### src/rtl/rango_pkg.sv
// Shared definitions for the range-check datapath: sequencer states,
// default widths, and signed helpers used by producer and checker.
package rango_pkg;

    localparam int unsigned ANCHO_DEF      = 5;
    localparam int unsigned ANCHO_PASO_DEF = 3;
    // Internal width of the helper functions; callers sign-extend into it.
    localparam int unsigned ANCHO_MAX      = 16;

    typedef enum logic [1:0] {
        REPOSO,
        EMITIR,
        TERMINA
    } estado_t;

    // Signed a <= b on sign-extended operands.
    function automatic logic menor_igual_c2(
        input logic signed [ANCHO_MAX-1:0] a,
        input logic signed [ANCHO_MAX-1:0] b
    );
        return (a <= b);
    endfunction

    // Two's complement to magnitude; the most negative value of the caller's
    // width maps to 2^(ANCHO-1), which still fits after truncation.
    function automatic logic [ANCHO_MAX-1:0] magnitud_c2(
        input logic signed [ANCHO_MAX-1:0] v
    );
        logic [ANCHO_MAX-1:0] u;
        u = v;
        if (v[ANCHO_MAX-1]) begin
            return ~u + ANCHO_MAX'(1);
        end
        return u;
    endfunction

endpackage

### src/rtl/c2_a_magnitud.sv
// Combinational two's complement -> sign + magnitude view.
module c2_a_magnitud
    import rango_pkg::*;
#(
    parameter int unsigned ANCHO = ANCHO_DEF
) (
    input  logic [ANCHO-1:0] valor,
    output logic             signo,
    output logic [ANCHO-1:0] magnitud
);

    // Sign is the MSB; magnitude goes through the shared helper.
    always_comb begin
        signo    = valor[ANCHO-1];
        magnitud = ANCHO'(magnitud_c2(ANCHO_MAX'(signed'(valor))));
    end

endmodule

### src/rtl/generador_rango.sv
// Range sequencer: latches a signed window and a step on inicio and emits
// lower, lower+paso, ... <= upper over a valid/ready handshake.
module generador_rango
    import rango_pkg::*;
#(
    parameter int unsigned ANCHO      = ANCHO_DEF,
    parameter int unsigned ANCHO_PASO = ANCHO_PASO_DEF
) (
    input  logic                  clk,
    input  logic                  rst,
    input  logic                  inicio,
    input  logic [ANCHO-1:0]      limiteInferior,
    input  logic [ANCHO-1:0]      limiteSuperior,
    input  logic [ANCHO_PASO-1:0] paso,
    input  logic                  listo,
    output logic [ANCHO-1:0]      numero,
    output logic                  signo,
    output logic [ANCHO-1:0]      magnitud,
    output logic                  valido,
    output logic                  ocupado,
    output logic                  fin,
    output logic                  error,
    output logic [ANCHO:0]        cuenta
);

    estado_t estado_q, estado_d;

    logic signed [ANCHO-1:0] lim_sup_q, lim_sup_d;
    logic [ANCHO_PASO-1:0]   paso_q, paso_d;
    logic [ANCHO-1:0]        numero_q, numero_d;
    logic                    valido_q, valido_d;
    logic                    ocupado_q, ocupado_d;
    logic                    fin_q, fin_d;
    logic                    error_q, error_d;
    logic [ANCHO:0]          cuenta_q, cuenta_d;

    logic                    handshake;
    logic                    rango_ok;
    logic signed [ANCHO:0]   siguiente;
    logic                    siguiente_cabe;

    // Handshake, window check on the raw inputs, and the next candidate
    // computed one bit wider so +15 plus a step never wraps negative.
    always_comb begin
        handshake      = valido_q & listo;
        rango_ok       = menor_igual_c2(ANCHO_MAX'(signed'(limiteInferior)),
                                        ANCHO_MAX'(signed'(limiteSuperior)));
        siguiente      = (ANCHO+1)'(signed'(numero_q)) + (ANCHO+1)'(paso_q);
        siguiente_cabe = menor_igual_c2(ANCHO_MAX'(siguiente),
                                        ANCHO_MAX'(lim_sup_q));
    end

    // State register.
    always_ff @(posedge clk) begin
        if (rst) begin
            estado_q <= REPOSO;
        end else begin
            estado_q <= estado_d;
        end
    end

    // Next-state logic.
    always_comb begin
        estado_d = estado_q;
        unique case (estado_q)
            REPOSO: begin
                if (inicio && rango_ok) begin
                    estado_d = EMITIR;
                end
            end
            EMITIR: begin
                if (handshake && !siguiente_cabe) begin
                    estado_d = TERMINA;
                end
            end
            TERMINA: begin
                estado_d = REPOSO;
            end
            default: begin
                estado_d = REPOSO;
            end
        endcase
    end

    // Datapath and registered outputs; fin/error default low so they pulse.
    always_comb begin
        lim_sup_d = lim_sup_q;
        paso_d    = paso_q;
        numero_d  = numero_q;
        valido_d  = valido_q;
        ocupado_d = ocupado_q;
        fin_d     = 1'b0;
        error_d   = 1'b0;
        cuenta_d  = cuenta_q;
        unique case (estado_q)
            REPOSO: begin
                if (inicio) begin
                    lim_sup_d = signed'(limiteSuperior);
                    paso_d    = (paso == '0) ? ANCHO_PASO'(1) : paso;
                    cuenta_d  = '0;
                    if (rango_ok) begin
                        // The lower bound lives on as the first numero.
                        numero_d  = limiteInferior;
                        valido_d  = 1'b1;
                        ocupado_d = 1'b1;
                    end else begin
                        error_d = 1'b1;
                    end
                end
            end
            EMITIR: begin
                if (handshake) begin
                    cuenta_d = cuenta_q + (ANCHO+1)'(1);
                    if (siguiente_cabe) begin
                        numero_d = siguiente[ANCHO-1:0];
                    end else begin
                        valido_d  = 1'b0;
                        ocupado_d = 1'b0;
                        fin_d     = 1'b1;
                    end
                end
            end
            TERMINA: begin
                ocupado_d = 1'b0;
            end
            default: begin
                valido_d  = 1'b0;
                ocupado_d = 1'b0;
            end
        endcase
    end

    // Datapath registers.
    always_ff @(posedge clk) begin
        if (rst) begin
            lim_sup_q <= '0;
            paso_q    <= '0;
            numero_q  <= '0;
            valido_q  <= 1'b0;
            ocupado_q <= 1'b0;
            fin_q     <= 1'b0;
            error_q   <= 1'b0;
            cuenta_q  <= '0;
        end else begin
            lim_sup_q <= lim_sup_d;
            paso_q    <= paso_d;
            numero_q  <= numero_d;
            valido_q  <= valido_d;
            ocupado_q <= ocupado_d;
            fin_q     <= fin_d;
            error_q   <= error_d;
            cuenta_q  <= cuenta_d;
        end
    end

    c2_a_magnitud #(
        .ANCHO(ANCHO)
    ) u_c2_a_magnitud (
        .valor   (numero_q),
        .signo   (signo),
        .magnitud(magnitud)
    );

    // Output assignments.
    always_comb begin
        numero  = numero_q;
        valido  = valido_q;
        ocupado = ocupado_q;
        fin     = fin_q;
        error   = error_q;
        cuenta  = cuenta_q;
    end

endmodule
### config.mk
export PLATFORM = ihp-sg13g2
export DESIGN_NAME = generador_rango
export DESIGN_NICKNAME = d
export VERILOG_FILES = /design/src/rtl/rango_pkg.sv /design/src/rtl/c2_a_magnitud.sv /design/src/rtl/generador_rango.sv
export SDC_FILE = /design/constraint.sdc
export NUM_CORES = 1
export LEC_CHECK = 0
export ABC_AREA = 1
export BUFFER_PORTS_ARGS = -buffer_cell sg13g2_buf_2
export CELL_PAD_IN_SITES_DETAIL_PLACEMENT = 0
export CELL_PAD_IN_SITES_GLOBAL_PLACEMENT = 2
export CORE_MARGIN = 24
export CORE_UTILIZATION = 30
export CTS_BUF_LIST = sg13g2_buf_2
export DETAILED_ROUTE_END_ITERATION = 6
export GPL_TIMING_DRIVEN = 1
export PLACE_DENSITY_LB_ADDON = 0.1
export SKIP_LAST_GASP = 1
export SYNTH_ARGS = -nofsm -noshare
export SYNTH_HDL_FRONTEND = slang
export SYNTH_HIERARCHICAL = 1
export SYNTH_SLANG_ARGS = --single-unit
export TNS_END_PERCENT = 10
### constraint.sdc
create_clock -name clk -period 1.3 [get_ports clk]
set_input_delay 0.065 -clock clk [delete_from_list [all_inputs] [get_ports clk]]
set_output_delay 0.065 -clock clk [all_outputs]
set_load 0.05 [all_outputs]
* Yosys cells after proc, flatten, opt, wreduce, memory -nomap -nowiden
Index checks and enable logic that the tools add are counted.
** Cells by class
- Add/subtract/negate cells :: 3
- Order comparisons :: 2
- Equality and inequality tests :: 9
- Muxes and demuxes :: 23
- Bitwise operators :: 7
- Reduce and logical (&&, ||, !) cells :: 14
** Operators with widths (count)
- 2-to-1 mux 5 bit :: 6
- inequality test 2 bit (second input constant) :: 7
- 2-to-1 mux 6 bit :: 2
- case mux 6 bit (2 select lines) :: 1
- case mux 5 bit (2 select lines) :: 1
- AND reduction 5 bit :: 2
- 2-to-1 mux 1 bit :: 7
- adder 5 x 4 -> 6 bit :: 1
- adder 6 x 1 -> 6 bit (second input constant) :: 1
- less-or-equal comparator 6 x 5 -> 1 bit :: 1
- OR reduction 3 bit :: 2
- adder 5 x 1 -> 5 bit (second input constant) :: 1
- less-or-equal comparator 5 bit :: 1
- inverter 1 bit :: 5
- inverter 5 bit :: 1
- 2-to-1 mux 2 bit :: 2
- case mux 2 bit (2 select lines) :: 1
- AND reduction 2 bit :: 2
- AND reduction 4 bit :: 1
- logical NOT 3 bit :: 1
- 2-to-1 mux 3 bit :: 1
- case mux 1 bit (3 select lines) :: 1
- AND reduction 3 bit :: 1
- == test 2 x 1 -> 1 bit (second input constant) :: 1
- other kinds (7) :: 8
** Storage, ports and cells
- Register bits :: 25
- Bits of input ports :: 17
- Output and inout bits :: 21
- Logic and storage cells :: 67

* Longest topological paths before layout
Gate-level depths: netlist (run 1).
- Word-level depth :: 6
- Mapped depth :: 15
- Gate-level depth less buffers :: 15

* By module
Netlist (run 1), hierarchy kept.
** By module, submodules not included
- generador_rango :: times used 1, cells each 186, area each 2534.6 sq um, sequential area each 1175.7 sq um
- c2_a_magnitud :: times used 1, cells each 18, area each 141.5 sq um, sequential area each 0.0 sq um

* Worst setup path after synthesis (run 1)
OpenSTA, ideal clock, no wires.
- Path type :: reg-to-reg
- Start :: register numero_q[0], in the netlist numero[0]
- End :: register numero_q[0], in the netlist numero[0]
- Setup time :: 118 ps
- Data arrival time :: 1371 ps
- Required time :: 1182 ps
- Setup slack :: -190 ps
- Stages on the path, launching flop included :: 16
- Buffers on the path :: 1
- Period minus slack after synthesis :: 1490 ps
- Path through :: dfrbpq_1 -> nand2_2 -> o21ai_1 -> nand2_2 -> nand2_2 -> nand2_2 -> nand2_1 -> nand2_1 -> nor2b_2 -> nand2_2 -> nand3_1 -> buf_4 -> nand2_2 -> nand2_1 -> nand2_1 -> nor2b_2
** On the way
- Cells in the longest elaborated chain, start to end :: 4
- Elaborated cells between the ends (all ways) :: 7
- Those cells by class :: add/sub: 1; order compare: 1; eq/ne: 1; mux: 3; reduce/logical: 1
** Ends and longest elaborated chain
- start, declared :: line generador_rango.sv:30 : logic [ANCHO-1:0] numero_q, numero_d;
- start signal, assigned :: line generador_rango.sv:147 : numero_q <= numero_d;
- adder 5 x 4 -> 6 bit (*) :: line generador_rango.sv:48 : siguiente = (ANCHO+1)'(signed'(numero_q)) + (ANCHO+1)'(paso_q);
- less-or-equal comparator 6 x 5 -> 1 bit / 2-to-1 mux 5 bit (equally long branches) :: line rango_pkg.sv:21, generador_rango.sv:114
- inequality test 2 bit (no source line) / 2-to-1 mux 5 bit (equally long branches)
- AND reduction 5 bit (no source line) / case mux 5 bit (2 select lines) (equally long branches)
Every way passes the cells marked *; elsewhere a longest branch is shown, timed or not. The select of a mux whose other input is x is not followed.
A chain may end at the register's enable or synchronous reset.

* Worst setup path after layout (run 1)
- Start :: register paso_q[0]
- End :: register numero_q[3], in the netlist numero[3]
** On the way
- Cells in the longest elaborated chain, start to end :: 4
- Elaborated cells between the ends (all ways) :: 7
- Those cells by class :: add/sub: 1; order compare: 1; eq/ne: 1; mux: 3; reduce/logical: 1
** Ends and longest elaborated chain
- start, declared :: line generador_rango.sv:29 : logic [ANCHO_PASO-1:0] paso_q, paso_d;
- start signal, assigned :: line generador_rango.sv:146 : paso_q <= paso_d;
- adder 5 x 4 -> 6 bit (*) :: line generador_rango.sv:48
- less-or-equal comparator 6 x 5 -> 1 bit / 2-to-1 mux 5 bit (equally long branches) :: line rango_pkg.sv:21, generador_rango.sv:114
- inequality test 2 bit (no source line) / 2-to-1 mux 5 bit (equally long branches)
- AND reduction 5 bit (no source line) / case mux 5 bit (2 select lines) (equally long branches)
Marks and branches as above.

==> results_dict.tcl, run 1 <==
set metrics [dict create \
    grt_start_max_net_pins 9 \
    bufs_and_invs_on_worst_path 2 \
    timing.hold.worst_path_depth 3 \
    rsz0062_at_grt "yes" \
    core_region_area_um2 8535 \
    final_min_period_ns 1.360 \
    most-common-layout-cells "sg13g2_buf_2, sg13g2_nand2_1, sg13g2_inv_1, sg13g2_buf_1, sg13g2_tiehi" \
    antenna_violating_nets_post_route 0 \
    clock_tree_from_tritoncts "built" \
    clock_sinks 24 \
    relative_max_transition_margin_pct 93.46 \
    vias_in_the_first_global_route 1539 \
    nets 316 \
    remaining_drc_errors 0 \
    min_to "lim_sup_q[0]$_SDFFE_PP0P_" \
    detailroute.wirelength.metal3_um 2573 \
    number_of_h_tree_levels 2 \
    clkLatencyLatePin_ns 0.22 \
    critPathLaunch "paso_q[0]$_SDFFE_PP0P_" \
    critPathMaxStageDelay_ns 0.21 \
    synthesized_area_per_cell_um2 13.12 \
    synth_area_leaders "sg13g2_dfrbpq_1, sg13g2_nand2_1, sg13g2_inv_1" \
    synth_area_leader_cell "sg13g2_dfrbpq_1" \
    timing.critical_path.fanout_max 3 \
    total_power_mw 2.714 \
    setup-violations-final 8 \
    fin_cells 300 \
    ys.warnings.count 4 \
    detailed_place.area_um2 3320 \
    grtUsageTotal_pct 4.101 \
    achievable_freq_mhz 735.1 \
    violated_checks "negative setup slack" \
    gpl.final_weighted_congestion 0.4760 \
    utilization_pct 40.84 \
    wirelength_metal2_um 3272 \
    power_density_nw_per_um2 778.7 \
    die_x_um 142.5 \
    clk_root_buffer_cell "sg13g2_buf_2" \
    max_slew.worst_pin.slew_ns 0.1639 \
    worst_r2r_startpoint "paso_q[0]$_SDFFE_PP0P_" \
    critical_path.endpoint_type "flop" \
    die_area_um2 20290 \
    initial_utilization_pct 31.36 \
    outcome "complete, but fails checks" \
    grt_pass1_wl_um 9122 \
    timing.hold.worst.start "limiteSuperior[0]" \
    wire_per_inst_um 19.49 \
    antenna-diode-count 0 \
    post_route_cells_drive_above_1_share_pct 25.33 \
    grt.overflow.total 0 \
    area_delta_synth_final_pct 30.24 \
    hold_class "primary input to flop" \
    netlist_instances 204 \
    postLayoutCellArea_um2 3485 \
    fin_ws_ns -0.06043 \
    yosys.cell_types.count 21 \
    max_cap_check_violation_count 0 \
    fin_tns_setup_ns -0.3309 \
    tritoncts.num_buffers 5 \
    detail_route.vias_per_cell 4.703 \
    placed_cells 284 \
    critical_path.startpoint_type "flop" \
    timing.final.crit_share_pct 104.6 \
    synth_sequential_area_ratio_pct 43.93 \
    site_row_count 24 \
    r2r_setup_slack_ns -0.06 \
    route.final.wire_length_um 5848 \
    timing_hold_violations_final 0 \
    worst_setup_skew_after_layout_ns 0.01293 \
    detailedPlacementHpwl_um 4886 \
    area_of_the_mapped_netlist_um2 2676 \
    cells_traversed_along_the_worst_timing_path "nand2_2 -> o21ai_1 -> xor2_1 -> nand2_1 -> a21oi_1 -> nand2_1 -> nand2_2 -> nand3_1 -> buf_2 -> buf_1 -> nand3_1 -> nor2b_2" \
    drt-initial-drc-count 49 \
    worst_ep_arrival_time_ns 1.46 \
    worst-setup-path-type "flop to flop" \
    layout_commonest_cell "sg13g2_buf_2" \
    yosys.area.top_type_share_pct 43.93 \
    placement.io_buffers 37 \
    ys_ff_latch 24 \
    fanout_violations 0 \
    timing.critical_path.slowest_stage_cell "sg13g2_dfrbpq_2" \
    i_o_pins 38 \
    max-vdd-ir-drop_v 0.01171 \
    routed-via-count 1411 \
    top_cell_family_by_delay_on_the_critical_path "simple AND/OR/NAND/NOR gates" \
    dominantRegCellSynth "sg13g2_dfrbpq_1" \
    floorplan.tapcells 0 \
    detail_route.first_pass.iterations 3 \
    maxSlewViolCount 0 \
    clock_buffer_depth 2 \
    r2r-end "numero[3]$_SDFFE_PP0P_" \
    total_leakage_power_nw 320.1 \
    worst_ep_required_time_ns 1.39 \
    register_clock_pin_slew_on_the_reported_worst_setup_and_hold_paths_ns 0.08 \
    antenna_found_initial 0 \
    route.metal4.wl_um 3 \
    die_y_um 142.5 \
    timing.reg2reg.worst_path_depth 12 \
]
## layout make-up
| cell class | instances | area (um^2) |
|---|---|---|
| inverters | 35 | 190.5 |
| clock buffers | 8 | 72.58 |
| repair buffers | 70 | 587.9 |
| multi-input cells | 139 | 1274 |
| fillers | 594 | 5049 |
| flip-flops and latches | 24 | 1187 |
| tie cells | 24 | 174.2 |
## Yosys cell counts (3+ instances only)
cell,n
sg13g2_a21oi_1,12
sg13g2_a22oi_1,4
sg13g2_buf_1,3
sg13g2_dfrbpq_1,24
sg13g2_inv_1,35
sg13g2_nand2_1,42
sg13g2_nand2_2,9
sg13g2_nand3_1,14
sg13g2_nor2_1,14
sg13g2_nor2b_1,6
sg13g2_nor2b_2,5
sg13g2_nor3_1,7
sg13g2_o21ai_1,15
sg13g2_xor2_1,4
## routing by layer
metal	share of wire, %	track usage, %	up-vias
Metal1	-	-	828
Metal2	56	10.14	581
Metal3	44	6.657	2
Metal4	0.051	0	0
Metal5	0	0	-
## registers in the layout, indices dropped and copies added, names as in the netlist, 3 cells and up
register	cells
cuenta	6
lim_sup_q	5
numero	5
paso_q	3
## worst max-delay path by stage
stage	endpoint	slack, ns	cells past startpoint
global route	ocupado$_SDFFE_PP0P_	-0.17	12
CTS	numero[1]$_SDFFE_PP0P_	-0.06	15
global placement	numero[0]$_SDFFE_PP0P_	-0.02	15
floorplan	numero[0]$_SDFFE_PP0P_	-0.06	15
finish	numero[3]$_SDFFE_PP0P_	-0.06	12
detailed placement	numero[1]$_SDFFE_PP0P_	-0.04	15
## cell families after synthesis
| group | Yosys count | share of synthesized area (%) |
|---|---|---|
| other | 1 | 0.2712 |
| flip-flops | 24 | 43.93 |
| buffers and inverters | 40 | 9.017 |
| AND/OR/NAND/NOR | 100 | 31.66 |
| XOR/XNOR | 6 | 3.254 |
| AO/OA/AOI/OAI | 33 | 11.86 |
## where the power goes
part | total [mW] | switching [mW] | internal [mW]
Clock | 0.295 | 0.174 | 0.121
Combinational | 1.21 | 0.772 | 0.436
Sequential | 1.21 | 0.0659 | 1.14
Total | 2.71 | 1.01 | 1.70
## per-stage QoR
step                hold WS, ns  setup WS, ns
floorplan                0.1644      -0.05981
global placement         0.2230      -0.01551
detailed placement       0.2226      -0.03822
CTS                    0.006254      -0.06042
global route            0.01043       -0.1721
finish                  0.01198      -0.06043
## timing repair
action                                  CTS  global route
setup buffers                             4             3
pin swaps                                 3             2
hold buffers                              1             0
hold endpoints to repair                  2             0
resized for setup                         2             6
endpoints found under the setup margin    7            11
## worst register-to-register path, stage by stage, from the launching register on
cell             delay (ns)
sg13g2_dfrbpq_2        0.21
sg13g2_nand2_2         0.05
sg13g2_o21ai_1         0.15
sg13g2_xor2_1          0.19
sg13g2_nand2_1         0.07
sg13g2_a21oi_1         0.07
sg13g2_nand2_1         0.06
sg13g2_nand2_2         0.04
sg13g2_nand3_1         0.09
sg13g2_buf_2           0.11
sg13g2_buf_1           0.07
sg13g2_nand3_1         0.03
sg13g2_nor2b_2         0.10
Power figures use the tool's default switching activity.
==> run 2, diff against run 1 <==
--- a/config.mk
+++ b/config.mk
@@ -9,8 +9,7 @@
 export BUFFER_PORTS_ARGS = -buffer_cell sg13g2_buf_2
 export CELL_PAD_IN_SITES_DETAIL_PLACEMENT = 0
 export CELL_PAD_IN_SITES_GLOBAL_PLACEMENT = 2
-export CORE_MARGIN = 24
-export CORE_UTILIZATION = 30
+export CORE_UTILIZATION = 34
 export CTS_BUF_LIST = sg13g2_buf_2
 export DETAILED_ROUTE_END_ITERATION = 6
 export GPL_TIMING_DRIVEN = 1
==> constraint.sdc (replaced) <==
create_clock -name clk -period 1.5 [get_ports clk]
set_input_delay 0.075 -clock clk [delete_from_list [all_inputs] [get_ports clk]]
set_output_delay 0.075 -clock clk [all_outputs]
set_load 0.05 [all_outputs]
==> run 2 against run 1 <==
The run now ends clean. Global-route usage increased by 0.88 points. Cell count decreased by 5.7%. Wire length decreased by 7.7%. Core utilization increased by 2.5 points. Via count decreased by 3.2%. Largest cell class unchanged. Register-to-register slack improved by 0.19 ns. Non-clock buffer count decreased by 14. Power decreased by 18%. Clock power decreased by 28%.
==> results_dict.tcl, run 2 (synthesis results as in run 1) <==
set metrics [dict create \
    detail_route.first_pass.iterations 4 \
    clkLatencyLatePin_ns 0.22 \
    gpl.final_weighted_congestion 0.4842 \
    die_y_um 123.7 \
    grt_pass1_wl_um 8510 \
    route.final.wire_length_um 5396 \
    clock_tree_from_tritoncts "built" \
    postLayoutCellArea_um2 3329 \
    crit_path_frequent_cell "sg13g2_nand2_1" \
    max_slew.worst_pin.slew_ns 0.1606 \
    total_leakage_power_nw 278.5 \
    fin_ws_ns 0.1248 \
    placed_cells 271 \
    number_of_h_tree_levels 2 \
    antenna-diode-count 0 \
    drt-initial-drc-count 53 \
    worst_setup_skew_after_layout_ns 0.01678 \
    timing_hold_violations_final 0 \
    i_o_pins 38 \
    bufs_and_invs_on_worst_path 1 \
    core_region_area_um2 7679 \
    wire_per_inst_um 19.07 \
    critical_path.endpoint_type "flop" \
    placement.io_buffers 37 \
    post_route_cells_drive_above_1_share_pct 22.61 \
    detail_route.vias_per_cell 4.827 \
    final.hold.worst_slack_ns 0.03876 \
    top_cell_family_by_delay_on_the_critical_path "simple AND/OR/NAND/NOR gates" \
    detailedPlacementHpwl_um 4458 \
    antenna_found_initial 0 \
    clk_root_buffer_cell "sg13g2_buf_2" \
    antenna_violating_nets_post_route 0 \
    grt_start_max_net_pins 9 \
    multi_input_combinational_cell_area_um2 1252 \
    nFillCells 511 \
    die_area_um2 15310 \
    grt.overflow.total 0 \
    timing.critical_path.slowest_stage_cell "sg13g2_dfrbpq_1" \
    place_ws_ns 0.03582 \
    hold_class "primary input to flop" \
    site_row_count 23 \
    detailed_place.area_um2 3217 \
    fanout_violations 0 \
    vias_in_the_first_global_route 1430 \
    tritoncts.num_buffers 5 \
    final_min_period_ns 1.375 \
    fin_tns_setup_ns 0 \
    clock_sinks 24 \
    cells_traversed_along_the_worst_timing_path "nand2_2 -> o21ai_1 -> xor2_1 -> nand2_1 -> a21oi_1 -> nand2_1 -> nand2_2 -> nand3_1 -> buf_2 -> nand3_1 -> nand2_1 -> nor2_1" \
    routed-via-count 1366 \
    layout.area.seq_um2 1181 \
    worst_ep_arrival_time_ns 1.48 \
    most-common-layout-cells "sg13g2_buf_2, sg13g2_nand2_1, sg13g2_inv_1, sg13g2_tiehi, sg13g2_dfrbpq_1" \
    nets 302 \
    worst-setup-path-type "flop to flop" \
    grtUsageTotal_pct 4.979 \
    setup-violations-final 0 \
    rsz0062_at_grt "yes" \
    outcome "completed" \
    initial_utilization_pct 34.85 \
    achievable_freq_mhz 727.2 \
    power_density_nw_per_um2 666.5 \
    die_x_um 123.7 \
    worst_ep_required_time_ns 1.61 \
    fin_cells 283 \
    area_delta_synth_final_pct 24.41 \
    floorplan.tapcells 0 \
    max_cap_check_violation_count 0 \
    relative_max_transition_margin_pct 93.60 \
    critPathMaxStageDelay_ns 0.22 \
    critical_path.startpoint_type "flop" \
    maxSlewViolCount 0 \
    timing.final.crit_share_pct 91.68 \
    timing.critical_path.fanout_max 4 \
    layout_commonest_cell "sg13g2_buf_2" \
    clock_buffer_depth 2 \
    max-vdd-ir-drop_v 0.004973 \
    remaining_drc_errors 0 \
    number_of_flip_flops_in_the_largest_register 6 \
    register_clock_pin_slew_on_the_reported_worst_setup_and_hold_paths_ns 0.09 \
]
-- run 2: power by group --
group,switching (mW),internal [mW]
clock,0.144,0.0673
sequential,0.0524,0.988
combinational,0.636,0.332
-- run 2: worst paths after layout --
kind,startpoint,cells past startpoint,slack [ns],endpoint
hold / removal,limiteSuperior[0],3,0.04,lim_sup_q[0]$_SDFFE_PP0P_
setup / recovery,numero[0]$_SDFFE_PP0P_,12,0.12,numero[2]$_SDFFE_PP0P_
setup reg to reg,numero[0]$_SDFFE_PP0P_,12,0.12,numero[2]$_SDFFE_PP0P_
hold reg to reg,lim_sup_q[2]$_SDFFE_PP0P_,2,0.30,lim_sup_q[2]$_SDFFE_PP0P_
-- run 2: worst min-delay path: stages --
cell	delay, ns
sg13g2_buf_2	0.06
sg13g2_nand2_1	0.04
sg13g2_o21ai_1	0.04
-- run 2: cell type report --
cell class,count,share of cell area (%)
Inverter,35,5.722
Sequential cell,24,35.48
Multi-Input combinational cell,139,37.60
Tie cell,24,5.232
Clock buffer,5,1.362
Timing Repair Buffer,56,14.60
-- run 2: stage by stage --
stage / power (mW) / util [%]
floorplan: 1.761 / -
global placement: 2.021 / 41.90
detailed placement: 2.012 / 41.90
CTS: 2.223 / 42.70
global route: 2.371 / 43.36
finish: 2.219 / 43.36
-- run 2: what timing repair did --
action,4_1_cts,5_1_grt
setup endpoints to repair,0,6
resized for setup,0,4
hold buffers,1,0
setup buffers,0,6
endpoints found under the hold margin,1,0
-- run 2: layer usage --
| metal | wire [um] | track usage [%] | share of wire [%] |
|---|---|---|---|
| Metal3 | 2418 | 8.303 | 45 |
| Metal2 | 2933 | 12.08 | 54 |
| Metal4 | 44 | 0 | 0.82 |
| Metal5 | 0 | 0 | 0 |
==> run 3, diff against run 2 <==
--- a/config.mk
+++ b/config.mk
@@ -14,6 +14,7 @@
 export DETAILED_ROUTE_END_ITERATION = 6
 export GPL_TIMING_DRIVEN = 1
 export PLACE_DENSITY_LB_ADDON = 0.1
+export SETUP_SLACK_MARGIN = 0.3
 export SKIP_LAST_GASP = 1
 export SYNTH_ARGS = -nofsm -noshare
 export SYNTH_HDL_FRONTEND = slang
==> run 3 against run 2 <==
Hold slack worse by 0.014 ns. Sequential share of layout area down 0.58 points. Power up 4.6%. Cell count up 1.8%. Sequential power about the same. Register-to-register slack worse by 0.02 ns. Maximum frequency down 1.4%. Largest cell class unchanged.
==> results_dict.tcl, run 3 (synthesis results as in run 1) <==
set metrics [dict create \
    clock_sinks 24 \
    final_min_period_ns 1.394 \
    worst_setup_skew_after_layout_ns 0.01239 \
    antenna_violating_nets_post_route 0 \
    detailedPlacementHpwl_um 4305 \
    worst_r2r_startpoint "paso_q[1]$_SDFFE_PP0P_" \
    clock_tree_from_tritoncts "built" \
    critPathLaunch "paso_q[1]$_SDFFE_PP0P_" \
    gpl.final_weighted_congestion 0.4825 \
    worst_ep_required_time_ns 1.59 \
    detailed_place.area_um2 3201 \
    timing.critical_path.fanout_max 6 \
    clk_root_buffer_cell "sg13g2_buf_2" \
    p_seq_share_pct 45.3 \
    power_spent_charging_and_discharging_nets_uw 868.3 \
    post_route_cells_drive_above_1_share_pct 26.39 \
    placement.io_buffers 37 \
    critical_path.endpoint_type "flop" \
    die_y_um 123.7 \
    r2r_setup_slack_ns 0.11 \
    die_area_um2 15310 \
    rsz0062_at_grt "yes" \
    floorplan.tapcells 0 \
    initial_utilization_pct 34.85 \
    max-vdd-ir-drop_v 0.006470 \
    most-common-layout-cells "sg13g2_buf_2, sg13g2_nand2_1, sg13g2_inv_1, sg13g2_tiehi" \
    outcome "completed" \
    register_clock_pin_slew_on_the_reported_worst_setup_and_hold_paths_ns 0.09 \
    number_of_h_tree_levels 2 \
    area_delta_synth_final_pct 27.05 \
    postLayoutCellArea_um2 3400 \
    cell_internal_power_dissipation_mw 1.453 \
    route.final.wire_length_um 5303 \
    routed-via-count 1384 \
    critical_path.startpoint_type "flop" \
    nets 304 \
    switching_share_pct 37.40 \
    setup-violations-final 0 \
    fanout_violations 0 \
    relative_max_transition_margin_pct 93.44 \
    grtUsageTotal_pct 5.077 \
    worst-setup-path-type "flop to flop" \
    die_x_um 123.7 \
    max_cap_check_violation_count 0 \
    timing.reg2reg.worst_path_depth 12 \
    worst_ep_arrival_time_ns 1.48 \
    power_density_nw_per_um2 682.8 \
    power.clock.fraction_pct 11.0 \
    antenna_found_initial 0 \
    setup.worst_path.end "numero[0]$_SDFFE_PP0P_" \
    remaining_drc_errors 0 \
    total_power_mw 2.322 \
    number_of_flip_flops_in_the_largest_register 6 \
    grt.overflow.total 0 \
    r2r-end "numero[0]$_SDFFE_PP0P_" \
    total_leakage_power_nw 271.0 \
    grt_start_max_net_pins 9 \
    maxSlewViolCount 0 \
    clock_buffer_depth 2 \
    timing.hold.worst.start "limiteSuperior[0]" \
    timing_hold_violations_final 0 \
    detail_route.vias_per_cell 4.806 \
    power_frac_comb_pct 43.7 \
    core_region_area_um2 7679 \
    site_row_count 23 \
    wire_per_inst_um 18.41 \
    timing.final.crit_share_pct 92.97 \
    vias_in_the_first_global_route 1496 \
    detail_route.first_pass.iterations 4 \
    layout_commonest_cell "sg13g2_buf_2" \
    antenna-diode-count 0 \
    clkLatencyLatePin_ns 0.21 \
    max_slew.worst_pin.slew_ns 0.1644 \
    achievable_freq_mhz 717.1 \
    grt_pass1_wl_um 8776 \
    utilization_pct 44.28 \
    tritoncts.num_buffers 5 \
    i_o_pins 38 \
    hold_class "primary input to flop" \
    drt-initial-drc-count 32 \
]
[run 3: cell types whose count changed in the layout (fill, tap and decap cells not counted), sizes merged]
cell	previous run	this run
buf	60	65
[run 3: worst min path at each step]
| stage | to | slack, ns | cells after the start |
|---|---|---|---|
| final | lim_sup_q[0]$_SDFFE_PP0P_ | 0.02 | 3 |
| after global routing | lim_sup_q[0]$_SDFFE_PP0P_ | 0.009 | 3 |
| after CTS | lim_sup_q[0]$_SDFFE_PP0P_ | 0.02 | 3 |
| after detailed placement | paso_q[0]$_SDFFE_PP0P_ | 0.23 | 2 |
| after global placement | paso_q[0]$_SDFFE_PP0P_ | 0.23 | 2 |
| after floorplan | lim_sup_q[0]$_SDFFE_PP0P_ | 0.17 | 2 |
[run 3: power by group through the flow]
stage / clock network, mW / registers (mW) / logic, mW
after floorplan: 0 / 1.19 / 0.583
after global placement: 0 / 1.07 / 0.954
after detailed placement: 0 / 1.07 / 0.945
after CTS: 0.267 / 1.05 / 1.01
after global routing: 0.290 / 1.06 / 1.12
final: 0.256 / 1.05 / 1.01
[run 3: per-layer routing]
metal / routed length (um) / part of all wire (%) / global-route usage [%]
Metal5: 0 / 0 / 0
Metal4: 23 / 0.43 / 0
Metal3: 2293 / 43 / 8.280
Metal2: 2985 / 56 / 12.58
[run 3: final cells by class]
type | count | area [um^2]
fillers | 535 | 4278
tie cells | 24 | 174.2
clock buffers | 8 | 72.58
repair buffers | 58 | 500.8
flip-flops and latches | 24 | 1187
inverters | 35 | 190.5
multi-input cells | 139 | 1276
[run 3: timing repair]
| action | CTS | global route |
|---|---|---|
| cloned | 0 | 0 |
| endpoints found under the hold margin | 1 | 0 |
| hold buffers | 1 | 0 |
| setup endpoints to repair | 11 | 16 |
| gates resized for setup | 7 | 3 |
| setup buffers | 11 | 0 |
| pin swaps | 5 | 6 |
[run 3: critical path: stages, from the launching register on]
cell and delay (ns):
sg13g2_dfrbpq_2 0.23, sg13g2_nor2_2 0.04, sg13g2_o21ai_1 0.16, sg13g2_xor2_1 0.19, sg13g2_nand2_1 0.09, sg13g2_a21oi_2 0.08, sg13g2_nand2_2 0.06, sg13g2_nand2_2 0.04
sg13g2_nand3_1 0.06, sg13g2_buf_2 0.11, sg13g2_buf_2 0.08, sg13g2_nand3_1 0.04, sg13g2_nor2b_2 0.10
[run 3: metrics by stage]
step	setup TNS (ns)	worst slack (ns)	cells	hold slack, ns
6_report	0	0.1055	288	0.02452
2_1_floorplan	0	0.1472	227	0.1744
3_3_place_gp	0	0.08467	268	0.2299
5_1_grt	-0.2784	-0.05340	288	0.008713
3_5_place_dp	0	0.05627	268	0.2303
4_1_cts	0	0.1183	288	0.01900
